### src/rtl/hazard_scoreboard.sv
// Hazard and forwarding controller: tracks in-flight destination registers in a
// DEPTH-slot shadow pipeline behind decode and derives stall/bubble/kill/forward.
module hazard_scoreboard #(
    parameter int  ADDR_W   = 5,
    parameter int  DEPTH    = 3,
    parameter int  FWD_EN   = 1,
    parameter int  LOAD_LAT = 1,
    parameter int  CNT_W    = 16,
    localparam int FWD_W    = $clog2(DEPTH + 1)
) (
    input  logic              clk,
    input  logic              rst,
    input  logic              de_valid,
    input  logic [ADDR_W-1:0] de_rs1,
    input  logic [ADDR_W-1:0] de_rs2,
    input  logic              de_rs1_used,
    input  logic              de_rs2_used,
    input  logic [ADDR_W-1:0] de_rd,
    input  logic              de_rd_wen,
    input  logic              de_is_load,
    input  logic              flush,
    input  logic              mem_ready,
    output logic              stall_de,
    output logic              bubble,
    output logic              de_kill,
    output logic [FWD_W-1:0]  fwd_a,
    output logic [FWD_W-1:0]  fwd_b,
    output logic [FWD_W-1:0]  occupancy,
    output logic [CNT_W-1:0]  stall_cycles
);
    localparam logic [FWD_W-1:0] LAT_K = FWD_W'(LOAD_LAT);

    logic [DEPTH:1]    slot_valid;
    logic [DEPTH:1]    slot_wen;
    logic [DEPTH:1]    slot_load;
    logic [ADDR_W-1:0] slot_rd [1:DEPTH];
    logic              flush_pend;

    logic              hit_a, hit_b, load_a, load_b;
    logic [FWD_W-1:0]  k_a, k_b;
    logic              haz_a, haz_b, haz, freeze, flush_eff, insert_bubble;

    // Scan oldest to youngest so the youngest matching slot is the one kept.
    always_comb begin
        hit_a  = 1'b0;
        hit_b  = 1'b0;
        load_a = 1'b0;
        load_b = 1'b0;
        k_a    = '0;
        k_b    = '0;
        for (int k = DEPTH; k >= 1; k--) begin
            if (slot_valid[k] && slot_wen[k] && de_rs1_used &&
                (de_rs1 != '0) && (slot_rd[k] == de_rs1)) begin
                hit_a  = 1'b1;
                k_a    = FWD_W'(k);
                load_a = slot_load[k];
            end
            if (slot_valid[k] && slot_wen[k] && de_rs2_used &&
                (de_rs2 != '0) && (slot_rd[k] == de_rs2)) begin
                hit_b  = 1'b1;
                k_b    = FWD_W'(k);
                load_b = slot_load[k];
            end
        end
    end

    always_comb begin
        haz_a = (FWD_EN != 0) ? (hit_a && load_a && (k_a <= LAT_K)) : hit_a;
        haz_b = (FWD_EN != 0) ? (hit_b && load_b && (k_b <= LAT_K)) : hit_b;
        fwd_a = ((FWD_EN != 0) && hit_a && !haz_a) ? k_a : '0;
        fwd_b = ((FWD_EN != 0) && hit_b && !haz_b) ? k_b : '0;
    end

    assign haz       = de_valid && (haz_a || haz_b);
    assign freeze    = !mem_ready;
    assign flush_eff = flush || flush_pend;

    // Freeze outranks flush, which outranks a data hazard.
    always_comb begin
        stall_de      = 1'b0;
        bubble        = 1'b0;
        de_kill       = 1'b0;
        insert_bubble = 1'b0;
        if (freeze) begin
            stall_de = 1'b1;
        end else if (flush_eff) begin
            de_kill       = 1'b1;
            bubble        = 1'b1;
            insert_bubble = 1'b1;
        end else if (haz) begin
            stall_de      = 1'b1;
            bubble        = 1'b1;
            insert_bubble = 1'b1;
        end
    end

    always_comb begin
        occupancy = '0;
        for (int k = 1; k <= DEPTH; k++) begin
            occupancy = occupancy + FWD_W'(slot_valid[k]);
        end
    end

    // Slots only move on unfrozen edges; the pending flush and counter always update.
    always_ff @(posedge clk) begin
        if (!rst) begin
            slot_valid   <= '0;
            slot_wen     <= '0;
            slot_load    <= '0;
            for (int k = 1; k <= DEPTH; k++) begin
                slot_rd[k] <= '0;
            end
            flush_pend   <= 1'b0;
            stall_cycles <= '0;
        end else begin
            if (stall_de && (stall_cycles != {CNT_W{1'b1}})) begin
                stall_cycles <= stall_cycles + CNT_W'(1);
            end
            if (freeze) begin
                if (flush) begin
                    flush_pend <= 1'b1;
                end
            end else begin
                flush_pend <= 1'b0;
                for (int k = DEPTH; k >= 2; k--) begin
                    slot_valid[k] <= slot_valid[k-1];
                    slot_wen[k]   <= slot_wen[k-1];
                    slot_load[k]  <= slot_load[k-1];
                    slot_rd[k]    <= slot_rd[k-1];
                end
                slot_valid[1] <= de_valid && !insert_bubble;
                slot_wen[1]   <= de_rd_wen;
                slot_load[1]  <= de_is_load;
                slot_rd[1]    <= de_rd;
            end
        end
    end

endmodule

### config.mk
export PLATFORM = asap7
export DESIGN_NAME = hazard_scoreboard
export DESIGN_NICKNAME = d
export VERILOG_FILES = /design/src/rtl/hazard_scoreboard.sv
export SDC_FILE = /design/constraint.sdc
export NUM_CORES = 1
export LEC_CHECK = 0
export BUFFER_PORTS_ARGS = -buffer_cell BUFx2_ASAP7_75t_R
export CORE_UTILIZATION = 50
export CORNER = TC
export DETAILED_ROUTE_END_ITERATION = 10
export PLACE_DENSITY = 0.75
export SYNTH_ARGS = -nofsm -noshare
export SYNTH_HDL_FRONTEND = slang
export SYNTH_SLANG_ARGS = --single-unit
### constraint.sdc
# times in ps, capacitances in fF
create_clock -name clk -period 465 [get_ports clk]
set_input_delay 139.5 -clock clk [delete_from_list [all_inputs] [get_ports clk]]
set_output_delay 139.5 -clock clk [all_outputs]
set_load 2 [all_outputs]
### Word level (Yosys, flattened, before mapping)

Memory sizes are Yosys's and may differ from the RTL's.
Index checks and enable logic that the tools add are counted.

| storage, ports and cells | value |
|---|---|
| logic and storage cells | 94 |
| memories | 1 |
| output and inout port bits | 25 |
| bits in registers | 26 |
| bits in writable memories | 15 |

| cells by class | value |
|---|---|
| bitwise logic cells | 4 |
| equality and inequality tests | 7 |
| reductions and logical operators | 38 |
| add/subtract/negate cells | 3 |
| mux-type cells | 34 |
| magnitude comparators | 2 |

Memories:

| name | depth | width | read ports | clocked after Yosys merged registers in | write ports | RTL line | text |
|---|---|---|---|---|---|---|---|
| slot_rd | 3 | 5 | 3 | 0 | 3 | 36 | `logic [ADDR_W-1:0] slot_rd [1:DEPTH];` |

Operators by type and width:

| cell | number |
|---|---|
| equality test 5 bit | 6 |
| logical AND 1 bit | 30 |
| two-way mux 1 bit | 23 |
| adder 16 x 1 -> 16 bit (second input constant) | 1 |
| two-way mux 2 bit | 8 |
| inequality test 16 bit (second input constant) | 1 |
| two-way mux 5 bit | 3 |
| nonzero test 5 bit | 2 |
| less-or-equal comparator 2 x 1 -> 1 bit (second input constant) | 2 |
| logical NOT 1 bit | 3 |
| OR 1 bit | 3 |
| adder 1 x 1 -> 2 bit | 1 |
| adder 2 x 1 -> 2 bit | 1 |
| logical OR 1 bit | 2 |
| OR reduction 2 bit | 1 |
| NOT 1 bit | 1 |

### Longest topological paths before layout

Gate-level depths: netlist (run 1).

| logic depth | value |
|---|---|
| depth after elaboration | 16 |
| mapped depth | 7 |
| mapped depth without buffers | 6 |

### Least setup slack after synthesis (run 1)

OpenSTA, ideal clock, no wires.

| timing path | value |
|---|---|
| path kind | in2out |
| from | input port de_rs2[4] |
| to | output port stall_de |
| stages on the path | 5 |
| path slack | 18.1 ps |
| arrival time | 307.4 ps |
| path through | OR5x1 > NAND3x1 > OA33x2 > OA31x2 > INVx1 |

| on the way | value |
|---|---|
| word-level cells in the longest chain between the ends | 13 |
| elaborated cells between the ends (all ways) | 27 |
| classes of those cells | order compare: 1; eq/ne: 3; mux: 12; reduce/logical: 11 |

RTL lines:

| element | RTL line | text |
|---|---|---|
| from (decl) | 15 | `input logic [ADDR_W-1:0] de_rs2,` |
| nonzero test 5 bit | 59 | `(de_rs2 != '0) && (slot_rd[k] == de_rs2)) begin` |
| logical AND 1 bit | 58 | `if (slot_valid[k] && slot_wen[k] && de_rs2_used &&` |
| logical AND 1 bit | 59 |  |
| two-way mux 2 bit / two-way mux 1 bit (equally long branches) (3 in series) | 58 |  |
| less-or-equal comparator 2 x 1 -> 1 bit / logical AND 1 bit (equally long branches) | 69 | `haz_b = (FWD_EN != 0) ? (hit_b && load_b && (k_b <= LAT_K)) : hit_b;` |
| logical AND 1 bit * | 69 |  |
| logical OR 1 bit * | 74 | `assign haz = de_valid && (haz_a \|\| haz_b);` |
| logical AND 1 bit * | 74 |  |
| two-way mux 1 bit * | 90 | `end else if (haz) begin` |
| two-way mux 1 bit * | 86 | `end else if (flush_eff) begin` |
| two-way mux 1 bit * | 84 | `if (freeze) begin` |
| to (decl) | 23 | `output logic stall_de,` |

Every way passes the cells marked *; elsewhere a longest branch is shown, timed or not.

### Final worst setup path (run 1)

| timing path | value |
|---|---|
| from | input port de_rs2[4] |
| to | output port fwd_b[0] |

| on the way | value |
|---|---|
| word-level cells in the longest chain between the ends | 11 |
| elaborated cells between the ends (all ways) | 25 |
| classes of those cells | order compare: 1; eq/ne: 3; mux: 10; reduce/logical: 11 |

RTL lines:

| element | RTL line | text |
|---|---|---|
| nonzero test 5 bit | 59 |  |
| logical AND 1 bit | 58 |  |
| logical AND 1 bit | 59 |  |
| two-way mux 2 bit / two-way mux 1 bit (equally long branches) (3 in series) | 58 |  |
| less-or-equal comparator 2 x 1 -> 1 bit / logical AND 1 bit (equally long branches) | 69 |  |
| logical AND 1 bit | 69 |  |
| logical NOT 1 bit | 71 | `fwd_b = ((FWD_EN != 0) && hit_b && !haz_b) ? k_b : '0;` |
| logical AND 1 bit | 71 |  |
| two-way mux 2 bit * | 71 |  |
| to (decl) | 27 | `output logic [FWD_W-1:0] fwd_b,` |

Marked as above.

==> results.json, run 1 <==
{
  "status": "complete, but fails checks",
  "violations": "setup timing",
  "netlist.top_cell.by_area": "DFFHQNx1",
  "clkSinkCount": 39,
  "drt_first_pass_iters": 2,
  "port_buffers": 48,
  "fin_skew_ps": 6.00,
  "insertedDiodeCount": 0,
  "finalHoldViolations": 0,
  "grt-ovfl-total": 0,
  "drc": 0,
  "clk_latency_ps": 53,
  "area_delta_synth_final_pct": 25.5,
  "drt_iter0_drc": 26,
  "fin_tns_setup_ps": -35.7,
  "fp.dieArea_um2": 105,
  "synthTopCellsByArea": "DFFHQNx1 33%, NAND2x1 9.5%, XOR2x2 7.5%",
  "die_y_um": 10.3,
  "worst-setup-path-type": "in -> out",
  "start_util": 0.512,
  "avgSynthCellArea_um2": 0.126,
  "fin_crit_sh": 1.03,
  "grt_pass1_wl_um": 1060,
  "final_cells": 399,
  "htreeDepth": 2,
  "yosysSeqAreaShare": 0.334,
  "die_x_um": 10.3,
  "cts_tree": "built",
  "grt_pass1_vias": 2474,
  "root_buffer": "BUFx2",
  "place_congestion": 0.596,
  "critical_path_arrival_ps": 339,
  "dp_cells": 388,
  "syn_nets": 295,
  "core_area_um2": 66.5,
  "dp_slack_ps": -21.3,
  "layout.nets": 363,
  "final-max-slew-violation-count": 0,
  "layout_min_cycle_time_ps": 478,
  "drt_wl_total_um": 643,
  "dp_hpwl_um": 500,
  "ir_drop_v": 0.00137,
  "synthArstFlopShare": 0,
  "rsz0062_at_grt": "true",
  "vias_per_cell": 6.37,
  "synth_ff_type": "DFFHQNx1",
  "grt_start_max_net_pins": 39,
  "worst-endpoint-required_ps": 326,
  "worstSetupStartpointType": "input pin",
  "via_count": 2542,
  "postLayoutSetupSlackWorst_ps": -13.2,
  "synth_warnings": 2,
  "drive_gt1_frac": 0.463,
  "synthTopCellsByCount": "39 x DFFHQNx1, 39 x INVx1, 37 x NAND2x1",
  "yosysTopAreaCellShare": 0.334,
  "setup_violations": 5,
  "antenna_left": 0,
  "synth.cell_area_um2": 34.1,
  "yosys_register_bits": 39,
  "synth_cell_types": 31,
  "num_rows": 30,
  "syn_inst": 270,
  "utilization": 0.643,
  "powerDensity_nw_per_um2": 5000,
  "cts_made_buffers": 5,
  "min_path_type": "reg -> reg",
  "clkTransAtPathRegs_ps": 36,
  "cts_max_path_buffers": 2,
  "worst_pin_slew_ps": 119,
  "clock.fmax_mhz": 2090,
  "worst-path-max-fanout": 3,
  "crit_path_end_kind": "primary output",
  "pin_count": 49,
  "maxCapViolCount": 0,
  "fin_hold_ws_ps": 55.9,
  "grt_use_total": 0.0796,
  "wl_per_cell_um": 1.61,
  "leakage_nw": 39.0,
  "slew_headroom": 0.627
}
final cells by class:
class | instances | area (µm²)
timing repair buffer | 71 | 6.91
fill | 366 | 23.8
inverter | 39 | 1.72
clock buffer | 8 | 0.714
sequential | 39 | 11.4
multi-input combinational | 182 | 20.3
tap | 60 | 1.75
report_power, final:
part | switching (mW) | internal [mW] | leakage, nW
sequential | 0.00558 | 0.103 | 8.71
combinational | 0.0199 | 0.0296 | 29.5
clock | 0.0313 | 0.0241 | 0.784
total | 0.0568 | 0.157 | 39.0
state kept, by name (all words and copies together), names as in the netlist:
name / count
flush_pend: 1
slot_load: 1
slot_rd: 15
slot_valid: 3
slot_wen: 3
stall_cycles: 16
worst max-delay path: stages:
cell and delay (ps):
BUFx12f 13, OR5x1 60, BUFx3 28, NAND2x1 9, OR5x1 24, AND4x1 29
AO21x1 16, BUFx3 18
path summary, 6_finish.rpt:
check,from,end,slack [ps],depth (start not counted)
setup / recovery,de_rs2[4],fwd_b[0],-13,8
hold reg to reg,stall_cycles[15]$_SDFFE_PN0P_,stall_cycles[15]$_SDFFE_PN0P_,56,1
hold / removal,stall_cycles[15]$_SDFFE_PN0P_,stall_cycles[15]$_SDFFE_PN0P_,56,1
setup reg to reg,slot_rd[0][6]$_SDFFCE_PN0P_,stall_cycles[1]$_SDFFE_PN0P_,118,8
per-stage QoR:
step	total power, mW	cell area [µm²]
global route	0.219	42.7
CTS	0.214	42.5
detailed placement	0.158	40.3
global placement	0.158	40.3
finish	0.214	42.7
floorplan	0.145	34.1
cell usage in the layout (no fill, tap or decap), drive strengths merged, types with 7 or more instances in the layout:
master / instances
NOR2: 8
XNOR2: 14
AND2: 11
INV: 39
AND4: 7
OR3: 7
XOR2: 16
DFFHQN: 39
OR4: 7
NAND2: 37
BUF: 79
AO21: 15
AND3: 14
OA211: 21
routing by layer:
metal,part of all wire,vias to the layer above,global-route usage,routed length (µm)
M4,0.087,21,0.0311,56
M2,0.41,1372,0.171,263
M7,0,-,0,0
M1,-,1034,-,-
M5,0.026,0,0.0207,17
M6,0,0,0,0
M3,0.47,115,0.163,305
cells by family (layout without fill, tap and decap cells):
logic type | Yosys count | in the layout | synth area share
and+or+nand+nor | 104 | 104 | 0.290
DFF | 39 | 39 | 0.334
AOI/OAI and AO/OA | 47 | 47 | 0.152
xor gates and xnor gates | 30 | 30 | 0.143
buffers and inverters | 49 | 118 | 0.0749
adders and majority gates | 1 | 1 | 0.00599
what timing repair did:
| action | 4_1_cts | 5_1_grt |
|---|---|---|
| endpoints found under the hold margin | 0 | 0 |
| gates cloned | 0 | 0 |
| gates resized for setup | 36 | 4 |
| pin swaps | 15 | 1 |
| setup buffers | 2 | 1 |
| hold buffers | 0 | 0 |
| setup endpoints to repair | 6 | 6 |
Power figures use the tool's default switching activity.
==> run 2, diff against run 1 <==
--- a/config.mk
+++ b/config.mk
@@ -6,6 +6,7 @@
 export NUM_CORES = 1
 export LEC_CHECK = 0
 export BUFFER_PORTS_ARGS = -buffer_cell BUFx2_ASAP7_75t_R
+export CORE_ASPECT_RATIO = 1.4
 export CORE_UTILIZATION = 50
 export CORNER = TC
 export DETAILED_ROUTE_END_ITERATION = 10
==> run 2 against run 1 <==
- register-to-register slack barely moved
- the run still ends with setup timing unresolved
- maximum frequency increased by 0.67%
- non-clock buffer count is 1 lower
- core utilization up 1.5 points
- via count down 0.79%
- cell count grew 2.3%
- clock-buffer cell count down 2
- first-iteration DRC count increased to 2.8 times the previous value
==> results.json, run 2 (synthesis gave the netlist of run 1 again) <==
{
  "status": "complete, but fails checks",
  "violations": "setup timing",
  "num_rows": 35,
  "ff2ff_setup_slack_ps": 117,
  "critical_path_arrival_ps": 336,
  "reg2reg_to": "stall_cycles[8]$_SDFFE_PN0P_",
  "placed_area_um2": 40.5,
  "worst-endpoint-required_ps": 326,
  "finalHoldViolations": 0,
  "fin_tns_setup_ps": -27.4,
  "postLayoutSetupSlackWorst_ps": -10.0,
  "slew_headroom": 0.633,
  "setup_violations": 4,
  "holdPathStages": 1,
  "final_area_um2": 43.0,
  "drt_wl_total_um": 682,
  "start_util": 0.521,
  "wl_per_cell_um": 1.67,
  "cts_max_path_buffers": 2,
  "port_buffers": 48,
  "reg2reg_from": "slot_rd[0][7]$_SDFFCE_PN0P_",
  "vias_per_cell": 6.18,
  "worst-path-max-fanout": 4,
  "layout_min_cycle_time_ps": 475,
  "m2_length_um": 236,
  "final_common_cell": "DFFHQNx1",
  "area_delta_synth_final_pct": 26.2,
  "crit_path_end_kind": "primary output",
  "cts_tree": "built",
  "fin_skew_ps": 5.24,
  "utilization": 0.658,
  "powerDensity_nw_per_um2": 5020,
  "min_path_type": "reg -> reg",
  "cts_made_buffers": 5,
  "critPathSlowestCell": "OR5x1",
  "final-max-slew-violation-count": 0,
  "clkTransAtPathRegs_ps": 39,
  "place_congestion": 0.580,
  "pin_count": 49,
  "grt_start_max_net_pins": 39,
  "htreeDepth": 2,
  "layout.nets": 362,
  "worst-setup-path-type": "in -> out",
  "maxCapViolCount": 0,
  "drive_gt1_frac": 0.459,
  "dp_hpwl_um": 524,
  "wl_m3_um": 356,
  "reg2reg_depth": 8,
  "die_x_um": 8.98,
  "grt_pass1_wl_um": 1100,
  "ir_drop_v": 0.00148,
  "drc": 0,
  "grt_pass1_vias": 2617,
  "fp.dieArea_um2": 106,
  "worstSetupStartpointType": "input pin",
  "regMostFlops": "stall_cycles",
  "drt_first_pass_iters": 4,
  "cpPeakStageDelay_ps": 52,
  "largest_register_ffs": 16,
  "grt-ovfl-total": 0,
  "cp_cell_sequence": "BUFx12f -> XNOR2x2 -> OR4x1 -> OR5x1 -> AND4x1 -> AO21x1 -> BUFx3",
  "hp-start": "stall_cycles[15]$_SDFFE_PN0P_",
  "leakage_nw": 39.0,
  "clock.fmax_mhz": 2110,
  "rsz0062_at_grt": "true",
  "fin_crit_sh": 1.02,
  "drt_iter0_drc": 72,
  "clk_latency_ps": 55,
  "top_regs": "stall_cycles: 16 flops, slot_rd: 15 flops",
  "antenna_left": 0,
  "die_y_um": 11.8,
  "holdPathEnd": "stall_cycles[15]$_SDFFE_PN0P_",
  "worst_pin_slew_ps": 117,
  "grt_use_total": 0.0813,
  "wl_m4_um": 48,
  "mostFrequentLayoutCells": "39 x DFFHQNx1, 38 x INVx1, 38 x BUFx2, 37 x NAND2x1, 25 x BUFx3",
  "insertedDiodeCount": 0,
  "core_area_um2": 65.3,
  "root_buffer": "BUFx2",
  "via_count": 2522,
  "clkSinkCount": 39
}
run 2: changes by cell type in the layout (fill, tap and decap cells not counted), sizes merged:
cell	before	now
INV	39	41
BUF	79	76
run 2: cell type report:
cell class	instances	area, µm²
fill	378	22.3
sequential	39	11.4
clock buffer	6	0.569
multi-input combinational	182	20.1
inverter	39	1.72
tap	70	2.04
timing repair buffer	70	6.98
clock inverter	2	0.175
run 2: repair_timing:
| item | CTS | global route |
|---|---|---|
| hold buffers | 0 | 0 |
| pin swaps | 17 | 11 |
| setup buffers | 2 | 1 |
| setup endpoints to repair | 6 | 5 |
| gates resized for setup | 36 | 3 |
run 2: metal layers:
metal  part of all wire  global-route usage
M2                 0.35               0.151
M3                 0.52               0.183
M4                0.070              0.0227
M5                0.059              0.0369
M6                    0                   0
M7                    0                   0
run 2: how the worst max path moves through the flow:
stage                     slack [ps]       from  depth (start not counted)  endpoint
after CTS                        -11  de_rs2[4]                          7  stall_de
after detailed placement         -21  de_rs2[4]                          7  fwd_b[0]
after global placement           -19  de_rs2[4]                          7  fwd_b[0]
after floorplan                   18  de_rs2[4]                          5  stall_de
after global routing             -14  de_rs2[2]                          7  stall_de
final                            -10  de_rs2[4]                          7  fwd_b[0]
run 2: critical path: cells and delay by family:
kind | cells | cell delay, ps
compound gates | 1 | 21
xor+xnor | 1 | 33
buf+inv | 2 | 32
simple gates | 3 | 109
run 2: through the flow:
step | std cells | hold slack, ps | power [mW] | setup WS (ps)
floorplan | 270 | 53.9 | 0.145 | 18.1
global placement | 397 | 56.5 | 0.158 | -18.7
detailed placement | 397 | 56.4 | 0.158 | -20.8
CTS | 407 | 55.2 | 0.216 | -11.4
global route | 408 | 55.5 | 0.221 | -13.5
finish | 408 | 54.9 | 0.216 | -10.0
run 2: power breakdown:
| group | leakage, nW | switching (mW) | internal [mW] | total, mW |
|---|---|---|---|---|
| clock network | 0.853 | 0.0355 | 0.0223 | 0.0577 |
| logic | 29.4 | 0.0196 | 0.0296 | 0.0492 |
| registers | 8.71 | 0.00574 | 0.103 | 0.109 |
==> run 3, diff against run 2 <==
--- a/config.mk
+++ b/config.mk
@@ -11,6 +11,7 @@
 export CORNER = TC
 export DETAILED_ROUTE_END_ITERATION = 10
 export PLACE_DENSITY = 0.75
+export SKIP_CTS_REPAIR_TIMING = 1
 export SYNTH_ARGS = -nofsm -noshare
 export SYNTH_HDL_FRONTEND = slang
 export SYNTH_SLANG_ARGS = --single-unit
==> run 3 against run 2 <==
- the flow still finishes with violations (setup timing)
- register-to-register slack is essentially flat
- cell count is the same
- sequential cell count is the same
- critical path type unchanged
- largest power group unchanged
==> results.json, run 3 (synthesis gave the netlist of run 1 again) <==
{
  "clkSinkCount": 39,
  "layout_min_cycle_time_ps": 480,
  "crit_path_end_kind": "primary output",
  "vias_per_cell": 6.31,
  "slew_headroom": 0.634,
  "final-max-slew-violation-count": 0,
  "die_y_um": 11.8,
  "worst-setup-path-type": "in -> out",
  "cts_max_path_buffers": 2,
  "final_cells": 408,
  "grt-ovfl-total": 0,
  "cts_tree": "built",
  "clock.fmax_mhz": 2080,
  "regMostFlops": "stall_cycles",
  "fin_crit_sh": 1.03,
  "htreeDepth": 2,
  "pin_count": 49,
  "port_buffers": 48,
  "drt_first_pass_iters": 4,
  "area_delta_synth_final_pct": 26.8,
  "dp_cells": 397,
  "largest_register_ffs": 16,
  "utilization": 0.661,
  "violations": "setup timing",
  "worst-path-max-fanout": 3,
  "cpPeakStageDelay_ps": 51,
  "top_regs": "stall_cycles: 16 flops, slot_rd: 15 flops",
  "root_buffer": "BUFx2",
  "fin_skew_ps": 5.30,
  "fp.dieArea_um2": 106,
  "rsz0062_at_grt": "true",
  "antenna_left": 0,
  "leakage_nw": 39.4,
  "p_clk_frac": 0.267,
  "worstSetupStartpointType": "input pin",
  "worst_pin_slew_ps": 117,
  "swShare": 0.282,
  "insertedDiodeCount": 0,
  "wl_per_cell_um": 1.67,
  "cts_made_buffers": 5,
  "place_congestion": 0.580,
  "ir_drop_v": 0.00147,
  "p_int_mw": 0.155,
  "maxCapViolCount": 0,
  "finalHoldViolations": 0,
  "grt_start_max_net_pins": 39,
  "seq_power_share": 0.503,
  "die_x_um": 8.98,
  "critPathSlowestCell": "OR5x1",
  "mostFrequentLayoutCells": "39 x DFFHQNx1, 38 x INVx1, 38 x BUFx2, 37 x NAND2x1, 22 x BUFx3",
  "critical-path-top-delay-family": "simple AND/OR/NAND/NOR gates",
  "powerDensity_nw_per_um2": 5000,
  "layout.nets": 362,
  "clk_latency_ps": 55,
  "drt_iter0_drc": 70,
  "drt_wl_total_um": 680,
  "grt_use_total": 0.0784,
  "p_sw_mw": 0.0609,
  "min_path_type": "reg -> reg",
  "cp_cell_sequence": "BUFx12f -> XNOR2x2 -> OR4x1 -> OR5x1 -> AND4x1 -> AO21x1 -> BUFx3",
  "grt_pass1_vias": 2559,
  "postLayoutSetupSlackWorst_ps": -15.1,
  "drc": 0,
  "dp_hpwl_um": 524,
  "critical_path_arrival_ps": 341,
  "drive_gt1_frac": 0.459,
  "via_count": 2574,
  "worst-endpoint-required_ps": 326,
  "final_common_cell": "DFFHQNx1",
  "dp_slack_ps": -20.8,
  "combPwrFrac": 0.230,
  "setup_violations": 5,
  "clkTransAtPathRegs_ps": 39,
  "grt_pass1_wl_um": 1070,
  "start_util": 0.521,
  "core_area_um2": 65.3,
  "num_rows": 35,
  "status": "complete, but fails checks",
  "fin_tns_setup_ps": -36.4,
  "path_buf_inv": 2,
  "fin_hold_ws_ps": 54.9
}
## run 3: layout make-up
class                   count  area [µm²]
fillers                   365        22.1
multi-input cells         182        20.1
flip-flops and latches     39        11.4
repair buffers             70        7.19
well taps                  70        2.04
inverters                  39        1.72
clock buffers               6       0.569
clock inverters             2       0.175
## run 3: power groups by stage
stage | Sequential [mW] | Clock (mW) | Combinational [mW]
after floorplan | 0.112 | 0 | 0.0332
after global placement | 0.113 | 0 | 0.0443
after detailed placement | 0.113 | 0 | 0.0447
after CTS | 0.109 | 0.0582 | 0.0449
after global routing | 0.109 | 0.0606 | 0.0516
final | 0.109 | 0.0578 | 0.0497
## run 3: path summary, 6_finish.rpt
check / end / start / slack [ps] / cells past startpoint
worst min register to register: stall_cycles[15]$_SDFFE_PN0P_ / stall_cycles[15]$_SDFFE_PN0P_ / 55 / 1
worst max register to register: stall_cycles[8]$_SDFFE_PN0P_ / slot_rd[0][8]$_SDFFCE_PN0P_ / 116 / 8
worst min-delay path: stall_cycles[15]$_SDFFE_PN0P_ / stall_cycles[15]$_SDFFE_PN0P_ / 55 / 1
worst max-delay path: fwd_b[0] / de_rs2[3] / -15 / 7
## run 3: through the flow
stage               cell area [µm²]  total power, mW
floorplan                      34.1            0.145
global placement               40.5            0.158
detailed placement             40.5            0.158
CTS                            41.3            0.212
global route                   43.2            0.221
finish                         43.2            0.216
## run 3: metal layers
layer,global-route usage,share of wire,up-vias,wire (µm)
M1,-,-,1035,-
M2,0.145,0.34,1376,233
M3,0.177,0.53,127,359
M4,0.0263,0.076,36,52
M5,0.0296,0.051,0,35
M6,0,0,0,0
M7,0,0,-,0
